The PDK used here is IHP SG13G2 with a modified .lib file: the timing, capacitance and power values were changed, while the .lef, .gds and wire RC files are unchanged. All results below are for the modified .lib, and differ from what the original PDK gives.

## config.mk

```make
export PLATFORM = ihp-sg13g2
export DESIGN_NAME = mips_multicycle_control_flat
export DESIGN_NICKNAME = d
export VERILOG_FILES = /design/src/rtl/mips_ctrl_pkg.sv /design/src/rtl/mips_multicycle_control_if.sv /design/src/rtl/mips_ctrl_decode.sv /design/src/rtl/mips_multicycle_control.sv /design/src/flat_wrapper.sv
export SDC_FILE = /design/constraint.sdc
export NUM_CORES = 1
export LEC_CHECK = 0
export ABC_CLOCK_PERIOD_IN_PS = 1300
export BUFFER_PORTS_ARGS = -buffer_cell sg13g2_buf_1
export CELL_PAD_IN_SITES_DETAIL_PLACEMENT = 1
export CELL_PAD_IN_SITES_GLOBAL_PLACEMENT = 2
export CORE_MARGIN = 20
export CORE_UTILIZATION = 24
export DETAILED_ROUTE_END_ITERATION = 8
export GPL_ROUTABILITY_DRIVEN = 0
export LIB_FILES = /design/modified/sg13g2_stdcell_typ_1p20V_25C.lib
export MAX_ROUTING_LAYER = Metal4
export PLACE_DENSITY_LB_ADDON = 0.1
export SETUP_SLACK_MARGIN = 0.05
export SLEW_MARGIN = 20
export SYNTH_ARGS = -nofsm -noshare
export SYNTH_HDL_FRONTEND = slang
export SYNTH_HIERARCHICAL = 1
export SYNTH_SLANG_ARGS = --single-unit
export TNS_END_PERCENT = 30
```

## constraint.sdc

```tcl
create_clock -name clk -period 1.3 [get_ports clk]
set_input_delay 0.13 -clock clk [delete_from_list [all_inputs] [get_ports clk]]
set_output_delay 0.13 -clock clk [all_outputs]
set_load 0.01 [all_outputs]
```

## src/rtl/mips_ctrl_pkg.sv

```systemverilog
// Shared encodings for the multi-cycle MIPS control FSM: opcodes, functs,
// ALUOp codes, mux selects, FSM states and decoded instruction classes.
package mips_ctrl_pkg;

    localparam logic [5:0] OP_RTYPE = 6'b000000;
    localparam logic [5:0] OP_J     = 6'b000010;
    localparam logic [5:0] OP_BEQ   = 6'b000100;
    localparam logic [5:0] OP_BNE   = 6'b000101;
    localparam logic [5:0] OP_ADDI  = 6'b001000;
    localparam logic [5:0] OP_SLTI  = 6'b001010;
    localparam logic [5:0] OP_SLTIU = 6'b001011;
    localparam logic [5:0] OP_ANDI  = 6'b001100;
    localparam logic [5:0] OP_ORI   = 6'b001101;
    localparam logic [5:0] OP_XORI  = 6'b001110;
    localparam logic [5:0] OP_LUI   = 6'b001111;
    localparam logic [5:0] OP_LW    = 6'b100011;
    localparam logic [5:0] OP_SW    = 6'b101011;

    localparam logic [5:0] FN_JR    = 6'b001000;
    localparam logic [5:0] FN_SUB   = 6'b100010;
    localparam logic [5:0] FN_NONE  = 6'b000000;

    localparam logic [2:0] ALUOP_RTYPE = 3'b000;
    localparam logic [2:0] ALUOP_LUI   = 3'b001;
    localparam logic [2:0] ALUOP_SLTI  = 3'b010;
    localparam logic [2:0] ALUOP_ADD   = 3'b011;
    localparam logic [2:0] ALUOP_SLTIU = 3'b100;
    localparam logic [2:0] ALUOP_ANDI  = 3'b101;
    localparam logic [2:0] ALUOP_ORI   = 3'b110;
    localparam logic [2:0] ALUOP_XORI  = 3'b111;

    localparam logic [1:0] PCSRC_ALU    = 2'b00;
    localparam logic [1:0] PCSRC_ALUOUT = 2'b01;
    localparam logic [1:0] PCSRC_JUMP   = 2'b10;
    localparam logic [1:0] PCSRC_RS     = 2'b11;

    localparam logic [1:0] ALUB_RT        = 2'b00;
    localparam logic [1:0] ALUB_FOUR      = 2'b01;
    localparam logic [1:0] ALUB_IMM       = 2'b10;
    localparam logic [1:0] ALUB_IMM_SHIFT = 2'b11;

    localparam logic [1:0] REGDST_RT = 2'b00;
    localparam logic [1:0] REGDST_RD = 2'b01;

    typedef enum logic [3:0] {
        ST_FETCH     = 4'd0,
        ST_DECODE    = 4'd1,
        ST_MEM_ADDR  = 4'd2,
        ST_MEM_READ  = 4'd3,
        ST_MEM_WB    = 4'd4,
        ST_MEM_WRITE = 4'd5,
        ST_R_EXEC    = 4'd6,
        ST_R_WB      = 4'd7,
        ST_BRANCH    = 4'd8,
        ST_JUMP      = 4'd9,
        ST_I_EXEC    = 4'd10,
        ST_I_WB      = 4'd11,
        ST_JR        = 4'd12
    } state_t;

    typedef enum logic [2:0] {
        CLS_MEM,
        CLS_R,
        CLS_JR,
        CLS_BRANCH,
        CLS_JUMP,
        CLS_IMM,
        CLS_ILLEGAL
    } instr_class_t;

endpackage

```

## src/rtl/mips_multicycle_control_if.sv

```systemverilog
// Control bus between the MIPS control FSM (master) and the datapath (slave).
// Handshake: a memory access started by mem_read/mem_write completes in the
// cycle mem_ready is high; the FSM holds its state and request until then.
interface mips_multicycle_control_if;
    import mips_ctrl_pkg::*;

    logic [5:0] opcode;
    logic [5:0] funct;
    logic       zero;
    logic       mem_ready;
    logic       pc_en;
    logic [1:0] pc_source;
    logic       i_or_d;
    logic       mem_read;
    logic       mem_write;
    logic       ir_write;
    logic [1:0] reg_dst;
    logic       mem_to_reg;
    logic       reg_write;
    logic       alu_src_a;
    logic [1:0] alu_src_b;
    logic [2:0] alu_op;
    logic [5:0] alu_funct;
    logic       instr_done;
    logic       illegal_op;
    logic [3:0] state;

    modport master (
        input  opcode, funct, zero, mem_ready,
        output pc_en, pc_source, i_or_d, mem_read, mem_write, ir_write,
               reg_dst, mem_to_reg, reg_write, alu_src_a, alu_src_b,
               alu_op, alu_funct, instr_done, illegal_op, state
    );

    modport slave (
        output opcode, funct, zero, mem_ready,
        input  pc_en, pc_source, i_or_d, mem_read, mem_write, ir_write,
               reg_dst, mem_to_reg, reg_write, alu_src_a, alu_src_b,
               alu_op, alu_funct, instr_done, illegal_op, state
    );

endinterface

```

## src/rtl/mips_ctrl_decode.sv

```systemverilog
// Combinational opcode/funct classifier; also supplies the ALUOp used by
// I-type instructions in I_EXEC.
module mips_ctrl_decode
    import mips_ctrl_pkg::*;
#(
    parameter bit ENABLE_JR = 1'b1
) (
    input  logic [5:0]   opcode,
    input  logic [5:0]   funct,
    output instr_class_t cls,
    output logic [2:0]   imm_alu_op
);

    always_comb begin
        cls        = CLS_ILLEGAL;
        imm_alu_op = ALUOP_ADD;
        case (opcode)
            OP_LW, OP_SW:   cls = CLS_MEM;
            OP_RTYPE: begin
                if (funct == FN_JR) cls = ENABLE_JR ? CLS_JR : CLS_ILLEGAL;
                else                cls = CLS_R;
            end
            OP_BEQ, OP_BNE: cls = CLS_BRANCH;
            OP_J:           cls = CLS_JUMP;
            OP_ADDI:  begin cls = CLS_IMM; imm_alu_op = ALUOP_ADD;   end
            OP_SLTI:  begin cls = CLS_IMM; imm_alu_op = ALUOP_SLTI;  end
            OP_SLTIU: begin cls = CLS_IMM; imm_alu_op = ALUOP_SLTIU; end
            OP_ANDI:  begin cls = CLS_IMM; imm_alu_op = ALUOP_ANDI;  end
            OP_ORI:   begin cls = CLS_IMM; imm_alu_op = ALUOP_ORI;   end
            OP_XORI:  begin cls = CLS_IMM; imm_alu_op = ALUOP_XORI;  end
            OP_LUI:   begin cls = CLS_IMM; imm_alu_op = ALUOP_LUI;   end
            default:        cls = CLS_ILLEGAL;
        endcase
    end

endmodule

```

## src/rtl/mips_multicycle_control.sv

```systemverilog
// Main control FSM of the multi-cycle MIPS core: sequences fetch, decode,
// execute, memory and writeback; the current state is exported on bus.state.
module mips_multicycle_control
    import mips_ctrl_pkg::*;
#(
    parameter logic [3:0] RESET_STATE = 4'd0,
    parameter bit         ENABLE_JR   = 1'b1
) (
    input  logic                       clk,
    input  logic                       rst_n,
    mips_multicycle_control_if.master  bus
);

    state_t       state_q, state_d;
    instr_class_t cls;
    logic [2:0]   imm_alu_op;

    mips_ctrl_decode #(.ENABLE_JR(ENABLE_JR)) u_decode (
        .opcode     (bus.opcode),
        .funct      (bus.funct),
        .cls        (cls),
        .imm_alu_op (imm_alu_op)
    );

    always_ff @(posedge clk or negedge rst_n) begin
        if (!rst_n) state_q <= state_t'(RESET_STATE);
        else        state_q <= state_d;
    end

    assign bus.state = state_q;

    always_comb begin
        state_d        = state_q;
        bus.pc_en      = 1'b0;
        bus.pc_source  = PCSRC_ALU;
        bus.i_or_d     = 1'b0;
        bus.mem_read   = 1'b0;
        bus.mem_write  = 1'b0;
        bus.ir_write   = 1'b0;
        bus.reg_dst    = REGDST_RT;
        bus.mem_to_reg = 1'b0;
        bus.reg_write  = 1'b0;
        bus.alu_src_a  = 1'b0;
        bus.alu_src_b  = ALUB_RT;
        bus.alu_op     = ALUOP_RTYPE;
        bus.alu_funct  = FN_NONE;
        bus.instr_done = 1'b0;
        bus.illegal_op = 1'b0;

        case (state_q)
            ST_FETCH: begin
                bus.mem_read  = 1'b1;
                bus.alu_src_b = ALUB_FOUR;
                bus.alu_op    = ALUOP_ADD;
                if (bus.mem_ready) begin
                    bus.ir_write = 1'b1;
                    bus.pc_en    = 1'b1;
                    state_d      = ST_DECODE;
                end
            end
            ST_DECODE: begin
                // Speculatively form the branch target into ALUOut.
                bus.alu_src_b = ALUB_IMM_SHIFT;
                bus.alu_op    = ALUOP_ADD;
                case (cls)
                    CLS_MEM:    state_d = ST_MEM_ADDR;
                    CLS_R:      state_d = ST_R_EXEC;
                    CLS_JR:     state_d = ST_JR;
                    CLS_BRANCH: state_d = ST_BRANCH;
                    CLS_JUMP:   state_d = ST_JUMP;
                    CLS_IMM:    state_d = ST_I_EXEC;
                    default: begin
                        bus.illegal_op = 1'b1;
                        state_d        = ST_FETCH;
                    end
                endcase
            end
            ST_MEM_ADDR: begin
                bus.alu_src_a = 1'b1;
                bus.alu_src_b = ALUB_IMM;
                bus.alu_op    = ALUOP_ADD;
                state_d       = (bus.opcode == OP_SW) ? ST_MEM_WRITE : ST_MEM_READ;
            end
            ST_MEM_READ: begin
                bus.mem_read = 1'b1;
                bus.i_or_d   = 1'b1;
                if (bus.mem_ready) state_d = ST_MEM_WB;
            end
            ST_MEM_WB: begin
                bus.reg_write  = 1'b1;
                bus.mem_to_reg = 1'b1;
                bus.instr_done = 1'b1;
                state_d        = ST_FETCH;
            end
            ST_MEM_WRITE: begin
                bus.mem_write = 1'b1;
                bus.i_or_d    = 1'b1;
                if (bus.mem_ready) begin
                    bus.instr_done = 1'b1;
                    state_d        = ST_FETCH;
                end
            end
            ST_R_EXEC: begin
                bus.alu_src_a = 1'b1;
                bus.alu_funct = bus.funct;
                state_d       = ST_R_WB;
            end
            ST_R_WB: begin
                bus.reg_write  = 1'b1;
                bus.reg_dst    = REGDST_RD;
                bus.instr_done = 1'b1;
                state_d        = ST_FETCH;
            end
            ST_BRANCH: begin
                bus.alu_src_a  = 1'b1;
                bus.alu_funct  = FN_SUB;
                bus.pc_source  = PCSRC_ALUOUT;
                bus.pc_en      = (bus.opcode == OP_BNE) ? ~bus.zero : bus.zero;
                bus.instr_done = 1'b1;
                state_d        = ST_FETCH;
            end
            ST_JUMP: begin
                bus.pc_source  = PCSRC_JUMP;
                bus.pc_en      = 1'b1;
                bus.instr_done = 1'b1;
                state_d        = ST_FETCH;
            end
            ST_I_EXEC: begin
                bus.alu_src_a = 1'b1;
                bus.alu_src_b = ALUB_IMM;
                bus.alu_op    = imm_alu_op;
                state_d       = ST_I_WB;
            end
            ST_I_WB: begin
                bus.reg_write  = 1'b1;
                bus.instr_done = 1'b1;
                state_d        = ST_FETCH;
            end
            ST_JR: begin
                bus.pc_source  = PCSRC_RS;
                bus.pc_en      = 1'b1;
                bus.instr_done = 1'b1;
                state_d        = ST_FETCH;
            end
            default: state_d = ST_FETCH;
        endcase

        // Reset must block every architectural write even though FETCH decodes.
        if (!rst_n) begin
            bus.pc_en      = 1'b0;
            bus.ir_write   = 1'b0;
            bus.reg_write  = 1'b0;
            bus.mem_write  = 1'b0;
            bus.instr_done = 1'b0;
            bus.illegal_op = 1'b0;
        end
    end

endmodule

```

## src/flat_wrapper.sv

```systemverilog
// flat-port wrapper written by rule: the top's interface ports become plain ports
module mips_multicycle_control_flat import mips_ctrl_pkg::*;
#(
    parameter logic [3:0] RESET_STATE = 4'd0,
    parameter bit         ENABLE_JR   = 1'b1
)
  (clk, rst_n, bus_opcode, bus_funct, bus_zero, bus_mem_ready, bus_pc_en, bus_pc_source, bus_i_or_d, bus_mem_read, bus_mem_write, bus_ir_write, bus_reg_dst, bus_mem_to_reg, bus_reg_write, bus_alu_src_a, bus_alu_src_b, bus_alu_op, bus_alu_funct, bus_instr_done, bus_illegal_op, bus_state);
  mips_multicycle_control_if bus_i ();
  input  logic clk;
  input  logic rst_n;
  input wire logic [$bits(bus_i.opcode)-1:0] bus_opcode;
  input wire logic [$bits(bus_i.funct)-1:0] bus_funct;
  input wire logic [$bits(bus_i.zero)-1:0] bus_zero;
  input wire logic [$bits(bus_i.mem_ready)-1:0] bus_mem_ready;
  output wire logic [$bits(bus_i.pc_en)-1:0] bus_pc_en;
  output wire logic [$bits(bus_i.pc_source)-1:0] bus_pc_source;
  output wire logic [$bits(bus_i.i_or_d)-1:0] bus_i_or_d;
  output wire logic [$bits(bus_i.mem_read)-1:0] bus_mem_read;
  output wire logic [$bits(bus_i.mem_write)-1:0] bus_mem_write;
  output wire logic [$bits(bus_i.ir_write)-1:0] bus_ir_write;
  output wire logic [$bits(bus_i.reg_dst)-1:0] bus_reg_dst;
  output wire logic [$bits(bus_i.mem_to_reg)-1:0] bus_mem_to_reg;
  output wire logic [$bits(bus_i.reg_write)-1:0] bus_reg_write;
  output wire logic [$bits(bus_i.alu_src_a)-1:0] bus_alu_src_a;
  output wire logic [$bits(bus_i.alu_src_b)-1:0] bus_alu_src_b;
  output wire logic [$bits(bus_i.alu_op)-1:0] bus_alu_op;
  output wire logic [$bits(bus_i.alu_funct)-1:0] bus_alu_funct;
  output wire logic [$bits(bus_i.instr_done)-1:0] bus_instr_done;
  output wire logic [$bits(bus_i.illegal_op)-1:0] bus_illegal_op;
  output wire logic [$bits(bus_i.state)-1:0] bus_state;
  assign bus_i.opcode = bus_opcode;
  assign bus_i.funct = bus_funct;
  assign bus_i.zero = bus_zero;
  assign bus_i.mem_ready = bus_mem_ready;
  assign bus_pc_en = bus_i.pc_en;
  assign bus_pc_source = bus_i.pc_source;
  assign bus_i_or_d = bus_i.i_or_d;
  assign bus_mem_read = bus_i.mem_read;
  assign bus_mem_write = bus_i.mem_write;
  assign bus_ir_write = bus_i.ir_write;
  assign bus_reg_dst = bus_i.reg_dst;
  assign bus_mem_to_reg = bus_i.mem_to_reg;
  assign bus_reg_write = bus_i.reg_write;
  assign bus_alu_src_a = bus_i.alu_src_a;
  assign bus_alu_src_b = bus_i.alu_src_b;
  assign bus_alu_op = bus_i.alu_op;
  assign bus_alu_funct = bus_i.alu_funct;
  assign bus_instr_done = bus_i.instr_done;
  assign bus_illegal_op = bus_i.illegal_op;
  assign bus_state = bus_i.state;
  mips_multicycle_control #(.RESET_STATE(RESET_STATE), .ENABLE_JR(ENABLE_JR)) u_core (.clk(clk), .rst_n(rst_n), .bus(bus_i));
endmodule
```

## ihp-sg13g2_excerpts/config.mk

```make
# Some lines of ihp-sg13g2/config.mk
# A value set with ?= is a default, which the design's own settings replace.
export DONT_USE_CELLS += \
sg13g2_lgcp_1 \
sg13g2_sighold \
sg13g2_slgcp_1 \
sg13g2_dfrbp_2
export IO_PLACER_V ?= Metal2
export IO_PLACER_H ?= Metal3
export CORE_MARGIN ?= 17.5
export PLACE_DENSITY ?= 0.65
export MIN_ROUTING_LAYER    ?= Metal2
export MAX_ROUTING_LAYER    ?= Metal5
```

## ihp-sg13g2_excerpts/tech.lef

```lef
# Some lines of ihp-sg13g2/lef/sg13g2_tech.lef
LAYER Metal1
  TYPE ROUTING ;
  DIRECTION HORIZONTAL ;
  PITCH 0.42 ;
  WIDTH 0.16 ;
END Metal1
LAYER Metal2
  TYPE ROUTING ;
  DIRECTION VERTICAL ;
  PITCH 0.48 ;
  WIDTH 0.20 ;
END Metal2
LAYER Metal3
  TYPE ROUTING ;
  DIRECTION HORIZONTAL ;
  PITCH 0.42 ;
  WIDTH 0.20 ;
END Metal3
LAYER Metal4
  TYPE ROUTING ;
  DIRECTION VERTICAL ;
  PITCH 0.48 ;
  WIDTH 0.20 ;
END Metal4
LAYER Metal5
  TYPE ROUTING ;
  DIRECTION HORIZONTAL ;
  PITCH 0.42 ;
  WIDTH 0.20 ;
END Metal5
# Some lines of ihp-sg13g2/lef/sg13g2_stdcell.lef
SITE CoreSite
  CLASS CORE ;
  SIZE 0.48 BY 3.78 ;
END CoreSite
```

## ihp-sg13g2_excerpts/setRC.tcl

```tcl
# Some lines of ihp-sg13g2/setRC.tcl
# kohm/um and pF/um, for estimates until the routed wires are extracted.
set_layer_rc -layer Metal2 -resistance 2.53519E-03 -capacitance 1.69121E-04
set_layer_rc -layer Metal3 -resistance 1.54329E-03 -capacitance 1.82832E-04
set_layer_rc -layer Metal4 -resistance 6.31424E-04 -capacitance 1.66454E-04
set_layer_rc -layer Metal5 -resistance 6.84051E-04 -capacitance 8.57431E-05
set_wire_rc -signal -resistance 2.07259E-03 -capacitance 1.73072E-04
set_wire_rc -clock -resistance 2.48603E-03 -capacitance 1.44812E-04
```

## ihp-sg13g2_excerpts/modified/cells.lib

```liberty
/* modified .lib (not the original values) */
/* An excerpt, not the whole library; the values are the modified ones that the flow read. Cells:
   for some kinds of gate, the type with the most total area after synthesis of run 1. It also
   covers part of the worst setup path after synthesis of run 1. Some of that path's arcs have their
   delay table, with only the index points near the path's slews and loads. Where several tables fit
   an arc's edges, the slowest sets its delay; tables that set no delay on this path are left out.
   The other tables are samples, cut to their first index points. Other cells, attributes and tables
   are omitted. */
/* /design/modified/sg13g2_stdcell_typ_1p20V_25C.lib (modified) */
library (sg13g2_stdcell_typ_1p20V_25C) {
  delay_model : table_lookup;
  capacitive_load_unit (1,pf);
  leakage_power_unit : "1pW";
  time_unit : "1ns";
  voltage_unit : "1V";
  nom_voltage : 1.2;
  power_lut_template (POWER_7x7ds1) {
    variable_1 : input_transition_time;
    variable_2 : total_output_net_capacitance;
  }
  lu_table_template (TIMING_DELAY_7x7ds1) {
    variable_1 : input_net_transition;
    variable_2 : total_output_net_capacitance;
  }
  power_lut_template (passive_POWER_7x1ds1) {
    variable_1 : input_transition_time;
  }
  cell (sg13g2_a21oi_1) {
    area : 9.072;
    cell_leakage_power : 311.377;
    pin (Y) {
      direction : "output";
      function : "!((A1*A2)+B1)";
      timing () {
        related_pin : "A1";
        timing_sense : negative_unate;
        timing_type : combinational;
        cell_rise (TIMING_DELAY_7x7ds1) {
          index_1 ("0.0186, 0.0966");
          index_2 ("0.001, 0.0234");
          values ( \
            "0.0581686, 0.221592", \
            "0.0900833, 0.261841" \
          );
        }
      }
    }
    pin (A1) {
      direction : "input";
      capacitance : 0.00349615;
    }
    pin (A2) {
      direction : "input";
      capacitance : 0.00353741;
    }
    pin (B1) {
      direction : "input";
      capacitance : 0.00333882;
    }
  }
  cell (sg13g2_and2_1) {
    area : 9.072;
    cell_leakage_power : 203.663;
    pin (X) {
      direction : "output";
      function : "(A*B)";
      timing () {
        related_pin : "A";
        timing_sense : positive_unate;
        timing_type : combinational;
        cell_rise (TIMING_DELAY_7x7ds1) {
          index_1 ("0.0186, 0.0966, 0.174");
          index_2 ("0.001, 0.0234, 0.039");
          values ( \
            "0.0477342, 0.097259, 0.128725", \
            "0.0709108, 0.121136, 0.152548", \
            "0.0861199, 0.13694, 0.168515" \
          );
        }
      }
    }
    pin (A) {
      direction : "input";
      capacitance : 0.00251713;
    }
    pin (B) {
      direction : "input";
      capacitance : 0.00251076;
    }
  }
  cell (sg13g2_buf_1) {
    area : 7.2576;
    cell_leakage_power : 227.253;
    pin (X) {
      direction : "output";
      function : "A";
      timing () {
        related_pin : "A";
        timing_sense : positive_unate;
        timing_type : combinational;
        cell_rise (TIMING_DELAY_7x7ds1) {
          index_1 ("0.0186, 0.0966, 0.174");
          index_2 ("0.001, 0.0234");
          values ( \
            "0.0437368, 0.101477", \
            "0.0730174, 0.131321", \
            "0.0913334, 0.150286" \
          );
        }
      }
    }
    pin (A) {
      direction : "input";
      capacitance : 0.00289714;
    }
  }
  cell (sg13g2_dfrbpq_1) {
    area : 48.9888;
    cell_leakage_power : 1138.45;
    pin (Q) {
      direction : "output";
      function : "IQ";
      timing () {
        related_pin : "CLK";
        timing_sense : non_unate;
        timing_type : rising_edge;
        cell_rise (TIMING_DELAY_7x7ds1) {
          index_1 ("0.0186, 0.0966");
          index_2 ("0.001, 0.0234, 0.039");
          values ( \
            "0.12036, 0.170598, 0.203951", \
            "0.14929, 0.199971, 0.233413" \
          );
        }
      }
    }
    pin (CLK) {
      direction : "input";
      capacitance : 0.00351749;
      internal_power () {
        rise_power (passive_POWER_7x1ds1) {
          index_1 ("0.0186, 0.0966, 0.174");
          values ( \
            "0.00773276, 0.00746235, 0.00748083" \
          );
        }
      }
    }
    pin (D) {
      direction : "input";
      capacitance : 0.00180292;
    }
    pin (RESET_B) {
      direction : "input";
      capacitance : 0.00646006;
    }
    ff (IQ,IQN) {
      clear : "RESET_B'";
      clocked_on : "CLK";
      next_state : "D";
    }
  }
  cell (sg13g2_inv_1) {
    area : 5.4432;
    cell_leakage_power : 111.516;
    pin (Y) {
      direction : "output";
      function : "!(A)";
      timing () {
        related_pin : "A";
        timing_sense : negative_unate;
        timing_type : combinational;
        cell_rise (TIMING_DELAY_7x7ds1) {
          index_1 ("0.0186, 0.0966");
          index_2 ("0.001, 0.0234");
          values ( \
            "0.0183026, 0.0755582", \
            "0.0354517, 0.113367" \
          );
        }
      }
    }
    pin (A) {
      direction : "input";
      capacitance : 0.0029248;
    }
  }
  cell (sg13g2_mux2_1) {
    area : 18.144;
    cell_leakage_power : 537.019;
    pin (X) {
      direction : "output";
      function : "(!S*A0)+(S*A1)";
      timing () {
        related_pin : "A0";
        timing_sense : positive_unate;
        timing_type : combinational;
        cell_rise (TIMING_DELAY_7x7ds1) {
          index_1 ("0.0186, 0.0966, 0.174");
          index_2 ("0.001, 0.0234, 0.039");
          values ( \
            "0.0606548, 0.114873, 0.148953", \
            "0.08792, 0.142394, 0.176548", \
            "0.106474, 0.161633, 0.195897" \
          );
        }
      }
    }
    pin (A0) {
      direction : "input";
      capacitance : 0.00316983;
    }
    pin (A1) {
      direction : "input";
      capacitance : 0.00328846;
    }
    pin (S) {
      direction : "input";
      capacitance : 0.00575735;
    }
  }
  cell (sg13g2_nand2_1) {
    area : 7.2576;
    cell_leakage_power : 125.118;
    pin (Y) {
      direction : "output";
      function : "!(A*B)";
      internal_power () {
        related_pin : "B";
        rise_power (POWER_7x7ds1) {
          index_1 ("0.0186, 0.0966");
          index_2 ("0.001, 0.0234");
          values ( \
            "0.00178388, 0.0019188", \
            "0.00164437, 0.00179431" \
          );
        }
      }
    }
    pin (A) {
      direction : "input";
      capacitance : 0.00291479;
    }
    pin (B) {
      direction : "input";
      capacitance : 0.0030079;
    }
  }
  cell (sg13g2_nand3b_1) {
    area : 12.7008;
    pin (Y) {
      direction : "output";
      function : "!(!A_N*B*C)";
      timing () {
        related_pin : "C";
        timing_sense : negative_unate;
        timing_type : combinational;
        cell_fall (TIMING_DELAY_7x7ds1) {
          index_1 ("0.0186, 0.0966, 0.174");
          index_2 ("0.001, 0.0234, 0.039");
          values ( \
            "0.0686676, 0.223795, 0.33006", \
            "0.0971527, 0.258724, 0.365559", \
            "0.1162, 0.288452, 0.396678" \
          );
        }
      }
    }
    pin (A_N) {
      direction : "input";
      capacitance : 0.00224479;
    }
    pin (B) {
      direction : "input";
      capacitance : 0.00300282;
    }
    pin (C) {
      direction : "input";
      capacitance : 0.00301974;
    }
  }
  cell (sg13g2_nor2_1) {
    area : 7.2576;
    cell_leakage_power : 111.947;
    pin (Y) {
      direction : "output";
      function : "!(A+B)";
      internal_power () {
        related_pin : "B";
        rise_power (POWER_7x7ds1) {
          index_1 ("0.0186, 0.0966, 0.174");
          index_2 ("0.001, 0.0234, 0.039");
          values ( \
            "0.00161027, 0.00191146, 0.00191327", \
            "0.00155014, 0.00172886, 0.00175447", \
            "0.00166122, 0.00171292, 0.00172664" \
          );
        }
      }
    }
    pin (A) {
      direction : "input";
      capacitance : 0.00297987;
    }
    pin (B) {
      direction : "input";
      capacitance : 0.00286068;
    }
  }
  cell (sg13g2_nor2b_1) {
    area : 9.072;
    pin (Y) {
      direction : "output";
      function : "!(A+!B_N)";
      timing () {
        related_pin : "A";
        timing_sense : negative_unate;
        timing_type : combinational;
        cell_rise (TIMING_DELAY_7x7ds1) {
          index_1 ("0.0186, 0.0966");
          index_2 ("0.001, 0.0234");
          values ( \
            "0.0360284, 0.17145", \
            "0.0594192, 0.207427" \
          );
        }
      }
    }
    pin (A) {
      direction : "input";
      capacitance : 0.00286501;
    }
    pin (B_N) {
      direction : "input";
      capacitance : 0.00222061;
    }
  }
  cell (sg13g2_nor3_1) {
    area : 9.072;
    pin (Y) {
      direction : "output";
      function : "!(A+B+C)";
      timing () {
        related_pin : "C";
        timing_sense : negative_unate;
        timing_type : combinational;
        cell_fall (TIMING_DELAY_7x7ds1) {
          index_1 ("0.0186, 0.0966");
          index_2 ("0.001, 0.0234, 0.039");
          values ( \
            "0.0243414, 0.0747731, 0.108642", \
            "0.0483719, 0.121832, 0.158791" \
          );
        }
      }
    }
    pin (A) {
      direction : "input";
      capacitance : 0.00295076;
    }
    pin (B) {
      direction : "input";
      capacitance : 0.00296181;
    }
    pin (C) {
      direction : "input";
      capacitance : 0.00284078;
    }
  }
  cell (sg13g2_nor4_2) {
    area : 21.7728;
    pin (Y) {
      direction : "output";
      function : "!(A+B+C+D)";
      timing () {
        related_pin : "B";
        timing_sense : negative_unate;
        timing_type : combinational;
        cell_rise (TIMING_DELAY_7x7ds1) {
          index_1 ("0.0186, 0.0966, 0.174");
          index_2 ("0.001, 0.0468");
          values ( \
            "0.10853, 0.388833", \
            "0.134407, 0.416066", \
            "0.15125, 0.437725" \
          );
        }
      }
    }
    pin (A) {
      direction : "input";
      capacitance : 0.0056437;
    }
    pin (B) {
      direction : "input";
      capacitance : 0.00560282;
    }
    pin (C) {
      direction : "input";
      capacitance : 0.00555862;
    }
    pin (D) {
      direction : "input";
      capacitance : 0.00542329;
    }
  }
  cell (sg13g2_o21ai_1) {
    area : 9.072;
    cell_leakage_power : 178.562;
    pin (Y) {
      direction : "output";
      function : "!((A1+A2)*B1)";
      timing () {
        related_pin : "A1";
        timing_sense : negative_unate;
        timing_type : combinational;
        cell_rise (TIMING_DELAY_7x7ds1) {
          index_1 ("0.0186, 0.0966, 0.174");
          index_2 ("0.001, 0.0234, 0.039");
          values ( \
            "0.0594889, 0.199028, 0.294576", \
            "0.08486, 0.227868, 0.323668", \
            "0.101357, 0.252551, 0.348701" \
          );
        }
      }
    }
    pin (A1) {
      direction : "input";
      capacitance : 0.00367499;
    }
    pin (A2) {
      direction : "input";
      capacitance : 0.00364125;
    }
    pin (B1) {
      direction : "input";
      capacitance : 0.0034985;
    }
  }
  cell (sg13g2_or4_1) {
    area : 14.5152;
    cell_leakage_power : 279.245;
    pin (X) {
      direction : "output";
      function : "(A+B+C+D)";
      timing () {
        related_pin : "A";
        timing_sense : positive_unate;
        timing_type : combinational;
        cell_fall (TIMING_DELAY_7x7ds1) {
          index_1 ("0.0186, 0.0966, 0.174");
          index_2 ("0.001, 0.0234, 0.039");
          values ( \
            "0.191915, 0.281491, 0.323786", \
            "0.218885, 0.30844, 0.351475", \
            "0.238341, 0.32854, 0.371213" \
          );
        }
      }
    }
    pin (A) {
      direction : "input";
      capacitance : 0.00383002;
    }
    pin (B) {
      direction : "input";
      capacitance : 0.00369578;
    }
    pin (C) {
      direction : "input";
      capacitance : 0.0036473;
    }
    pin (D) {
      direction : "input";
      capacitance : 0.00352579;
    }
  }
  cell (sg13g2_tielo) {
    area : 7.2576;
    cell_leakage_power : 108.754;
    pin (L_LO) {
      direction : "output";
      function : "0";
    }
  }
  cell (sg13g2_xor2_1) {
    area : 14.5152;
    cell_leakage_power : 306.796;
    pin (X) {
      direction : "output";
      function : "(A^B)";
      timing () {
        related_pin : "A";
        timing_sense : positive_unate;
        timing_type : combinational;
        when : "!B";
        cell_rise (TIMING_DELAY_7x7ds1) {
          index_1 ("0.0186, 0.0966, 0.174");
          index_2 ("0.001, 0.0234, 0.039");
          values ( \
            "0.0783006, 0.224148, 0.322739", \
            "0.118485, 0.263594, 0.362429", \
            "0.145637, 0.290057, 0.388698" \
          );
        }
      }
    }
    pin (A) {
      direction : "input";
      capacitance : 0.0064347;
    }
    pin (B) {
      direction : "input";
      capacitance : 0.00575188;
    }
  }
}
```

# results with the modified .lib
* Cells and area after synthesis of run 1, for the excerpt's cell types
Cells by type:
- dfrbpq_1 | count 4, total area 196.0 um^2
- nor2_1 | count 20, total area 145.2 um^2
- nand2_1 | count 17, total area 123.4 um^2
- o21ai_1 | count 11, total area 99.8 um^2
- a21oi_1 | count 10, total area 90.7 um^2
- and2_1 | count 8, total area 72.6 um^2
- nor2b_1 | count 8, total area 72.6 um^2
- nor3_1 | count 8, total area 72.6 um^2
- nor4_2 | count 3, total area 65.3 um^2
- or4_1 | count 3, total area 43.5 um^2
- xor2_1 | count 3, total area 43.5 um^2
- buf_1 | count 4, total area 29.0 um^2
- inv_1 | count 5, total area 27.2 um^2
- nand3b_1 | count 2, total area 25.4 um^2
- mux2_1 | count 1, total area 18.1 um^2
- tielo | count 1, total area 7.3 um^2
- other types (16) | count 40, total area 464.4 um^2
- all cells | count 148, total area 1596.6 um^2

* Worst setup path after synthesis of run 1, arc by arc
No wires, ideal clock.
Launch: kind input -> register, input arrival 0.1300 ns
Arc by arc:
- or4_1 | pins A to X, edges fall to fall, input slew 0.0000 ns, load capacitance 0.0084 pF, arc delay 0.2151 ns, arrival at the output 0.3451 ns
- nor4_2 | pins B to Y, edges fall to rise, input slew 0.0611 ns, load capacitance 0.0037 pF, arc delay 0.1393 ns, arrival at the output 0.4844 ns
- or4_1 | pins C to X, edges rise to rise, input slew 0.1002 ns, load capacitance 0.0218 pF, arc delay 0.1721 ns, arrival at the output 0.6565 ns
- xor2_1 | pins A to X, edges rise to rise, input slew 0.1025 ns, load capacitance 0.0066 pF, arc delay 0.1569 ns, arrival at the output 0.8134 ns
- nand3b_1 | pins C to Y, edges rise to fall, input slew 0.0954 ns, load capacitance 0.0035 pF, arc delay 0.1150 ns, arrival at the output 0.9283 ns
- a21oi_1 | pins A1 to Y, edges fall to rise, input slew 0.0759 ns, load capacitance 0.0029 pF, arc delay 0.0961 ns, arrival at the output 1.0244 ns
- nor3_1 | pins C to Y, edges rise to fall, input slew 0.0796 ns, load capacitance 0.0028 pF, arc delay 0.0486 ns, arrival at the output 1.0731 ns
- nor2b_1 | pins A to Y, edges fall to rise, input slew 0.0367 ns, load capacitance 0.0018 pF, arc delay 0.0463 ns, arrival at the output 1.1194 ns
End of the path: arrival time 1.1194 ns, data required time 1.2063 ns, path slack 0.0869 ns

# results with the modified .lib
==> flow_metrics.env, run 1 <==
export IMPL_grtUsagemetal2=0.121
export IMPL_ys_ff_latch=4
export IMPL_crit_arrival_ns=1.11
export IMPL_pre_cts_slack_ns=-0.0334
export IMPL_maxSlewHeadroom=0.917
export IMPL_cts_buffers=3
export IMPL_grt_max_degree=9
export IMPL_grt_setup_unrepaired="true"
export IMPL_diodes=0
export IMPL_ys_types=32
export IMPL_drt_initial_drc_count=58
export IMPL_fin_crit_ns=1.24
export IMPL_worst_r2r_cell_count=6
export IMPL_ant_nets=0
export IMPL_viasPerCell=5.81
export IMPL_status="complete, no violations"
export IMPL_grtUsagemetal3=0.0859
export IMPL_crit_path_end_kind="output pin"
export IMPL_worstSetupStartpointType="input port"
export IMPL_vias=1238
export IMPL_metal2Wirelength_mm=2.75
export IMPL_drt_wl_total_mm=5.55
export IMPL_netlist_top_cells_area="dfrbpq_1 (12%), nor2_1 (9.1%), nand2_1 (7.7%)"
export IMPL_first_pass_iters=4
export IMPL_hold_depth=1
export IMPL_synth_top_area_cell="dfrbpq_1"
export IMPL_worst_path_buf_inv=4
export IMPL_crit_chain="buf_8 > or4_1 > nor4_2 > or4_1 > buf_1 > buf_2 > nand3_1 > nor2_1 > buf_2"
export IMPL_routed_wl_metal3_mm=2.74
export IMPL_drive_gt1_frac=0.113
export IMPL_die_h_um=122
export IMPL_row_count=20
export IMPL_syn_area_mm2=0.00160
export IMPL_grt_overflow_total=0
export IMPL_hold_viol=0
export IMPL_setup_violations_final=0
export IMPL_cts_sinks=4
export IMPL_yosysWarnings=5
export IMPL_port_buffers=43
export IMPL_die_w_um=122
export IMPL_syn_instance_count=148
export IMPL_cpMaxStageDelayCell="or4_1"
export IMPL_critPathKind="input port to output pin"
export IMPL_cp_required_ns=1.17
export IMPL_cap_violations=0
export IMPL_grt_use_total=0.0706
export IMPL_cp_depth=9
export IMPL_netlist_top_cells_count="nor2_1 (20), nand2_1 (17), nand2b_1 (11), o21ai_1 (11), a21oi_1 (10)"
export IMPL_busiest_layer="Metal2"
export IMPL_ys_seq_area_frac=0.123
export IMPL_clk_latency_ns=0.14
export IMPL_antenna_found_initial=0
export IMPL_largest_reg_flops=4
export IMPL_die_area_mm2=0.0148
export IMPL_nWellTaps=0
export IMPL_cts_tree="done"
export IMPL_slowest_delay_ns=0.23
export IMPL_area_delta_synth_final_pct=33.4
export IMPL_ios=45
export IMPL_layout_nets=231
export IMPL_post_drt_wl_per_cell_um=26.1
export IMPL_drc=0
export IMPL_fin_crit_sh=0.956
export IMPL_cpLargestDelayFamily="simple AND/OR/NAND/NOR gates"
export IMPL_hold_class="flip-flop to flip-flop"
export IMPL_initial_core_util=0.260
export IMPL_synth_ff_type="dfrbpq_1"
export IMPL_clockBufferDepth=2
export IMPL_core_mm2=0.00613
export IMPL_hpwl_mm=4.70
export IMPL_syn_num_nets=164
export IMPL_clk_pin_slew_ns=0.03
export IMPL_clk_root_buffer_cell="buf_4"
export IMPL_fin_ws_ns=0.0566
export IMPL_critical_path_peak_fanout=4
export IMPL_nFillCells=519
export IMPL_power_density_mw_per_mm2=474
export IMPL_synth_top_area_share=0.123
export IMPL_slew_violations=0
export IMPL_worstMarginPinSlew_ns=0.209
export IMPL_metal4_wirelength_um=63
export IMPL_p_leak_uw=0.436
export IMPL_drv_fanout=0
export IMPL_grt_pass1_vias=1351
export IMPL_cts_max_level=1
export IMPL_yosysMostFrequentCell="nor2_1"
export IMPL_fin_worst_skew_ns=0.00148
export IMPL_fmax_mhz=804
export IMPL_metal4_usage=0
export IMPL_peakVddDrop_uv=2810
export IMPL_grt_first_pass_wirelength_mm=8.49
export IMPL_syn_area_per_cell_um2=10.8
export IMPL_post_route_util=0.347
cell type report:
| cell class | count | area, µm² | area share |
|---|---|---|---|
| Clock buffer | 3 | 43.5 | 0.0204 |
| Inverter | 5 | 27.2 | 0.0128 |
| Multi-Input combinational cell | 130 | 1300 | 0.610 |
| Sequential cell | 4 | 196 | 0.0920 |
| Tie cell | 1 | 7.26 | 0.00341 |
| Timing Repair Buffer | 70 | 557 | 0.261 |
what timing repair did:
item,4_1_cts,5_1_grt
gates resized for setup,0,12
setup endpoints to repair,1,7
setup buffers,1,3
endpoints found under the hold margin,0,0
pin swaps,1,9
hold buffers,0,0
gates cloned,0,0
stage by stage:
step	instance area (µm²)	TNS [ns]	hold WS [ns]	std cells	power, µW
3_3_place_gp	2000	-0.0420	0.285	206	881
6_report	2130	0	0.296	213	1010
5_1_grt	2130	-0.106	0.313	213	1110
4_1_cts	2050	0	0.296	210	1010
3_5_place_dp	2000	-0.0753	0.289	206	894
2_1_floorplan	1600	0	0.205	148	616
power by group:
part,internal (µW),total [µW],switching (µW)
clock,70.5,111,40.6
combinational,226,705,479
sequential,154,192,38.1
kinds of logic (layout without fill, tap and decap cells):
family                 after synthesis  count (layout)  share of synthesized area
AND/OR/NAND/NOR                     94              94                      0.555
AO/OA/AOI/OAI                       30              30                      0.194
buffers and inverters               13              78                     0.0670
XOR/XNOR                             5               5                     0.0455
flip-flops                           4               4                      0.123
other                                1               1                    0.00455
multiplexers                         1               1                     0.0114
per-layer routing:
layer   part of all wire  up-vias
Metal3              0.49       15
Metal4             0.011        0
Metal5                 0        -
Metal2              0.50      581
Metal1                 -      642
path summary, 6_finish.rpt:
| path | from | endpoint | slack, ns |
|---|---|---|---|
| max reg2reg | u_core/bus.state[2]$_DFFE_PN0P_ | u_core/bus.state[1]$_DFFE_PN0P_ | 0.28 |
| min | u_core/bus.state[0]$_DFFE_PN0P_ | u_core/bus.state[0]$_DFFE_PN0P_ | 0.30 |
| max | bus_funct[0] | bus_illegal_op | 0.06 |
| max in group asynchronous | rst_n | u_core/bus.state[1]$_DFFE_PN0P_ | 0.91 |
| min in group asynchronous | rst_n | u_core/bus.state[3]$_DFFE_PN0P_ | 0.38 |
| min reg2reg | u_core/bus.state[0]$_DFFE_PN0P_ | u_core/bus.state[0]$_DFFE_PN0P_ | 0.30 |
placed cells by master, fill, tap and decap left out, drive strengths merged, types with 5 or more instances in the layout:
master and n:
a21oi 10, a221oi 5, and2 8, buf 73, inv 5, nand2 17
nand2b 12, nor2 21, nor2b 10, nor3 8, o21ai 11
(Power assumes the default switching activity.)
==> run 2: changes to the inputs <==
--- a/config.mk
+++ b/config.mk
@@ -5,12 +5,13 @@
 export SDC_FILE = /design/constraint.sdc
 export NUM_CORES = 1
 export LEC_CHECK = 0
+export ABC_AREA = 1
 export ABC_CLOCK_PERIOD_IN_PS = 1300
 export BUFFER_PORTS_ARGS = -buffer_cell sg13g2_buf_1
 export CELL_PAD_IN_SITES_DETAIL_PLACEMENT = 1
 export CELL_PAD_IN_SITES_GLOBAL_PLACEMENT = 2
 export CORE_MARGIN = 20
-export CORE_UTILIZATION = 24
+export CORE_UTILIZATION = 22
 export DETAILED_ROUTE_END_ITERATION = 8
 export GPL_ROUTABILITY_DRIVEN = 0
 export LIB_FILES = /design/modified/sg13g2_stdcell_typ_1p20V_25C.lib
# results with the modified .lib
==> flow_metrics.env, run 2 <==
export IMPL_status="complete, no violations"
export IMPL_clockBufferDepth=2
export IMPL_largest_reg_flops=4
export IMPL_die_area_mm2=0.0150
export IMPL_port_buffers=43
export IMPL_die_w_um=122
export IMPL_worstMarginPinSlew_ns=0.183
export IMPL_ys_ff_latch=4
export IMPL_power_density_mw_per_mm2=543
export IMPL_swShare=0.559
export IMPL_area_delta_synth_final_pct=25.2
export IMPL_drt_initial_drc_count=36
export IMPL_grt_overflow_total=0
export IMPL_clk_latency_ns=0.13
export IMPL_maxSlewHeadroom=0.927
export IMPL_pwr_share_comb=0.672
export IMPL_worstSetupStartpointType="input port"
export IMPL_critical_path_peak_fanout=7
export IMPL_syn_num_nets=173
export IMPL_crit_path_end_kind="flip-flop"
export IMPL_post_drt_wl_per_cell_um=22.2
export IMPL_fmax_mhz=878
export IMPL_setup_violations_final=0
export IMPL_grt_use_total=0.0580
export IMPL_cap_violations=0
export IMPL_drv_fanout=0
export IMPL_p_leak_uw=0.505
export IMPL_yosysMostFrequentCell="nor2_1"
export IMPL_cp_required_ns=1.34
export IMPL_cts_buffers=3
export IMPL_final_common_cell="buf_1"
export IMPL_fin_worst_skew_ns=0.000146
export IMPL_grt_setup_unrepaired="true"
export IMPL_power_switching_uw=566
export IMPL_netlist_top_cells_count="nor2_1 (31), inv_1 (24), nand2_1 (21)"
export IMPL_drive_gt1_frac=0.108
export IMPL_ys_types=24
export IMPL_nFillCells=551
export IMPL_r2r_start="u_core/bus.state[0]$_DFFE_PN0P_"
export IMPL_drt_wl_total_mm=4.53
export IMPL_cts_sinks=4
export IMPL_crit_arrival_ns=1.18
export IMPL_netlist_top_cells_area="nor2_1 (15%), dfrbpq_1 (13%), nand2_1 (10%)"
export IMPL_ys_seq_area_frac=0.132
export IMPL_clk_pin_slew_ns=0.02
export IMPL_layout_nets=222
export IMPL_grt_pass1_vias=1151
export IMPL_hold_class="input port to flip-flop"
export IMPL_p_clk_frac=0.106
export IMPL_antenna_found_initial=0
export IMPL_yosysWarnings=5
export IMPL_setup_tns_ns=0
export IMPL_drc=0
export IMPL_layout_common_cells="buf_1 (44), nor2_1 (31), inv_1 (24)"
export IMPL_grt_first_pass_wirelength_mm=7.07
export IMPL_ios=45
export IMPL_pwr_share_seq=0.222
export IMPL_syn_area_mm2=0.00149
export IMPL_peakVddDrop_uv=6120
export IMPL_nWellTaps=0
export IMPL_synth_top_area_share=0.151
export IMPL_synth_ff_type="dfrbpq_1"
export IMPL_slew_violations=0
export IMPL_vias=1067
export IMPL_syn_instance_count=157
export IMPL_internal_power_uw=446
export IMPL_critPathKind="input port to flip-flop"
export IMPL_ant_nets=0
export IMPL_hpwl_mm=4.13
export IMPL_fin_crit_ns=1.14
export IMPL_first_pass_iters=4
export IMPL_hold_path_startpoint="bus_mem_ready"
export IMPL_hold_viol=0
export IMPL_grt_max_degree=8
export IMPL_viasPerCell=5.23
export IMPL_fin_crit_sh=0.877
export IMPL_cts_tree="done"
export IMPL_cts_max_level=1
export IMPL_crit_start="bus_opcode[5]"
export IMPL_syn_area_per_cell_um2=9.49
export IMPL_holdWs_ns=0.239
export IMPL_synth_top_area_cell="nor2_1"
export IMPL_diodes=0
export IMPL_die_h_um=122
export IMPL_core_mm2=0.00652
export IMPL_clk_root_buffer_cell="buf_4"
export IMPL_initial_core_util=0.229
export IMPL_row_count=21
run 2: worst paths after layout:
path                                              endpoint  slack [ns]  depth (start not counted)
min                        u_core/bus.state[2]$_DFFE_PN0P_        0.24                          4
min in group asynchronous  u_core/bus.state[0]$_DFFE_PN0P_        0.26                          1
max                        u_core/bus.state[2]$_DFFE_PN0P_        0.16                         12
max reg2reg                u_core/bus.state[0]$_DFFE_PN0P_        0.41                          7
max in group asynchronous  u_core/bus.state[1]$_DFFE_PN0P_        1.02                          1
min reg2reg                u_core/bus.state[2]$_DFFE_PN0P_        0.31                          2
run 2: metrics by stage:
step,total power (µW),instance area (µm²),utilization,instances,setup slack [ns]
6_report,1010,1870,0.286,204,0.160
3_3_place_gp,927,1790,0.275,199,0.0644
3_5_place_dp,929,1790,0.275,199,0.00275
4_1_cts,1040,1850,0.283,203,0.116
2_1_floorplan,635,1490,-,157,0.299
5_1_grt,1130,1870,0.286,204,0.0308
run 2: routing by layer:
layer / vias to the layer above / share of wire / routed length, µm / track usage
Metal3: 12 / 0.41 / 1850 / 0.0589
Metal4: 0 / 0.0093 / 42 / 0
Metal5: - / 0 / 0 / -
Metal1: 578 / - / - / -
Metal2: 477 / 0.58 / 2640 / 0.115
run 2: area by class of cell:
class	count	area, µm²	area share
clock buffers	3	43.5	0.0233
inverters	28	163	0.0875
flip-flops and latches	4	196	0.105
repair buffers	45	328	0.176
tie cells	1	7.26	0.00389
multi-input cells	123	1130	0.604
run 2: power groups by stage:
stage / Sequential, µW / Clock (µW) / Combinational (µW)
2_1_floorplan: 218 / 0 / 418
3_3_place_gp: 226 / 0 / 701
3_5_place_dp: 227 / 0 / 701
4_1_cts: 227 / 109 / 705
5_1_grt: 234 / 113 / 786
6_report: 225 / 107 / 680
run 2: critical path, cell delays in order:
cell and delay, ns:
buf_1 0.11, nor2_1 0.07, and3_1 0.09, nor2_1 0.10, nand2_1 0.07, o21ai_1 0.11, buf_1 0.08, buf_1 0.10
xor2_1 0.13, nand2_1 0.07, and3_1 0.06, o21ai_1 0.07
run 2: cell families (layout without fill, tap and decap cells):
kind of cell | count (synthesis) | in the layout | share of synthesized area
flops | 4 | 4 | 0.132
buf+inv | 29 | 76 | 0.114
xor+xnor | 2 | 2 | 0.0195
other cells | 1 | 1 | 0.00487
simple gates | 105 | 105 | 0.627
compound gates | 16 | 16 | 0.102
run 2: what timing repair did:
action,CTS,global route
resized for setup,0,2
endpoints found under the setup margin,1,1
pin swaps,1,1
hold buffers,0,0
setup buffers,1,1
cloned,0,0
==> run 3: changes to the inputs <==
--- a/config.mk
+++ b/config.mk
@@ -16,7 +16,7 @@
 export GPL_ROUTABILITY_DRIVEN = 0
 export LIB_FILES = /design/modified/sg13g2_stdcell_typ_1p20V_25C.lib
 export MAX_ROUTING_LAYER = Metal4
-export PLACE_DENSITY_LB_ADDON = 0.1
+export PLACE_DENSITY = 0.73
 export SETUP_SLACK_MARGIN = 0.05
 export SLEW_MARGIN = 20
 export SYNTH_ARGS = -nofsm -noshare
# results with the modified .lib
==> flow_metrics.env, run 3 (synthesis gave the netlist of run 2 again) <==
export IMPL_fmax_mhz=914
export IMPL_finalPower_uw=1020
export IMPL_cts_max_level=1
export IMPL_cpMaxStageDelayCell="dfrbpq_1"
export IMPL_initial_core_util=0.229
export IMPL_worst_path_most_repeated_cell="inv_1"
export IMPL_holdWs_ns=0.223
export IMPL_grt_overflow_total=0
export IMPL_cts_sinks=4
export IMPL_crit_path_end_kind="output pin"
export IMPL_worstSetupStartpointType="flip-flop"
export IMPL_grt_max_degree=8
export IMPL_hold_class="input port to flip-flop"
export IMPL_holdPathEnd="u_core/bus.state[0]$_DFFE_PN0P_"
export IMPL_crit_arrival_ns=0.96
export IMPL_die_area_mm2=0.0150
export IMPL_grtUsagemetal3=0.0611
export IMPL_drc=0
export IMPL_diodes=0
export IMPL_fin_area_mm2=0.00189
export IMPL_grt_setup_unrepaired="false"
export IMPL_setup_tns_ns=0
export IMPL_p_leak_uw=0.506
export IMPL_worst_r2r_cell_count=7
export IMPL_first_pass_iters=4
export IMPL_viasPerCell=5.04
export IMPL_ios=45
export IMPL_busiest_layer="Metal2"
export IMPL_crit_chain="inv_1 > nor2_2 > nand2_2 > inv_1 > a21o_1 > buf_1"
export IMPL_grt_pass1_vias=1147
export IMPL_clk_root_buffer_cell="buf_4"
export IMPL_core_mm2=0.00652
export IMPL_clockBufferDepth=2
export IMPL_drive_gt1_frac=0.126
export IMPL_hold_path_startpoint="bus_mem_ready"
export IMPL_die_w_um=122
export IMPL_fin_crit_ns=1.09
export IMPL_port_buffers=43
export IMPL_ant_nets=0
export IMPL_peakVddDrop_uv=1860
export IMPL_setup_violations_final=0
export IMPL_cap_violations=0
export IMPL_antenna_found_initial=0
export IMPL_area_delta_synth_final_pct=26.8
export IMPL_slowest_delay_ns=0.19
export IMPL_worstMarginPinSlew_ns=0.192
export IMPL_layout_common_cells="buf_1 (44), nor2_1 (30), inv_1 (23)"
export IMPL_r2r_start="u_core/bus.state[0]$_DFFE_PN0P_"
export IMPL_drv_fanout=0
export IMPL_cts_tree="done"
export IMPL_drt_initial_drc_count=17
export IMPL_fin_crit_sh=0.841
export IMPL_rrSetupSlack_ns=0.44
export IMPL_final_common_cell="buf_1"
export IMPL_clk_pin_slew_ns=0.03
export IMPL_nFillCells=548
export IMPL_r2r_end="u_core/bus.state[2]$_DFFE_PN0P_"
export IMPL_status="complete, no violations"
export IMPL_row_count=21
export IMPL_fin_worst_skew_ns=0.00242
export IMPL_nWellTaps=0
export IMPL_cts_buffers=3
export IMPL_crit_start="u_core/bus.state[1]$_DFFE_PN0P_"
export IMPL_hold_depth=4
export IMPL_clk_latency_ns=0.14
export IMPL_largest_reg_flops=4
export IMPL_grtUsagemetal2=0.110
export IMPL_drt_wl_total_mm=4.34
export IMPL_critical_path_peak_fanout=7
export IMPL_die_h_um=122
export IMPL_dpl_cell_area_mm2=0.00181
export IMPL_grt_use_total=0.0575
export IMPL_slew_violations=0
export IMPL_layout_nets=224
export IMPL_maxSlewHeadroom=0.923
export IMPL_grt_first_pass_wirelength_mm=6.93
export IMPL_post_route_util=0.290
export IMPL_metal4_usage=0
export IMPL_hpwl_mm=3.90
export IMPL_post_drt_wl_per_cell_um=21.1
export IMPL_vias=1038
export IMPL_power_density_mw_per_mm2=541
export IMPL_cp_required_ns=1.17
export IMPL_hold_viol=0
export IMPL_critPathKind="flip-flop to output pin"
export IMPL_hold_buffers=0
run 3: changes by cell type in the layout (fill, tap and decap cells not counted), sizes merged:
cell  delta
buf      +2
run 3: final cells by class:
| cell class | count | area, µm² | share of cell area |
|---|---|---|---|
| clock buffers | 3 | 43.5 | 0.0231 |
| inverters | 28 | 165 | 0.0874 |
| multi-input cells | 123 | 1130 | 0.598 |
| flip-flops and latches | 4 | 196 | 0.104 |
| tie cells | 1 | 7.26 | 0.00384 |
| repair buffers | 47 | 347 | 0.183 |
run 3: metrics by stage:
| stage | setup WS [ns] | instances |
|---|---|---|
| 2_1_floorplan | 0.299 | 157 |
| 3_3_place_gp | 0.105 | 201 |
| 3_5_place_dp | 0.101 | 201 |
| 4_1_cts | 0.0984 | 204 |
| 5_1_grt | 0.0863 | 206 |
| 6_report | 0.206 | 206 |
run 3: worst max-delay path, delay by kind of cell (launching register included):
kind / cells / cell delay, ns
AND/OR/NAND/NOR: 2 / 0.27
buffers and inverters: 3 / 0.24
flip-flops: 1 / 0.19
AO/OA/AOI/OAI: 1 / 0.13
run 3: power by group:
part           internal [µW]  total [µW]  switching [µW]
clock                   70.5         112            41.1
combinational            219         693             474
sequential               166         216            50.1
total                    456        1020             565
run 3: how the worst max path moves through the flow:
stage               cells past startpoint  slack (ns)                         endpoint
floorplan                              10        0.30  u_core/bus.state[2]$_DFFE_PN0P_
global placement                        9        0.10                   bus_illegal_op
detailed placement                      9        0.10                   bus_illegal_op
CTS                                     9         0.1                   bus_illegal_op
global route                            7        0.09                        bus_pc_en
finish                                  6        0.21                 bus_alu_funct[1]
run 3: per-layer routing:
| layer | up-vias | wire [µm] |
|---|---|---|
| Metal1 | 585 | - |
| Metal2 | 449 | 2530 |
| Metal3 | 4 | 1800 |
| Metal4 | 0 | 17 |
| Metal5 | - | 0 |
run 3: timing repair:
action                     in CTS  in global routing
setup endpoints to repair       0                  1
hold endpoints to repair        0                  0
setup buffers                   0                  2
resized for setup               0                  6
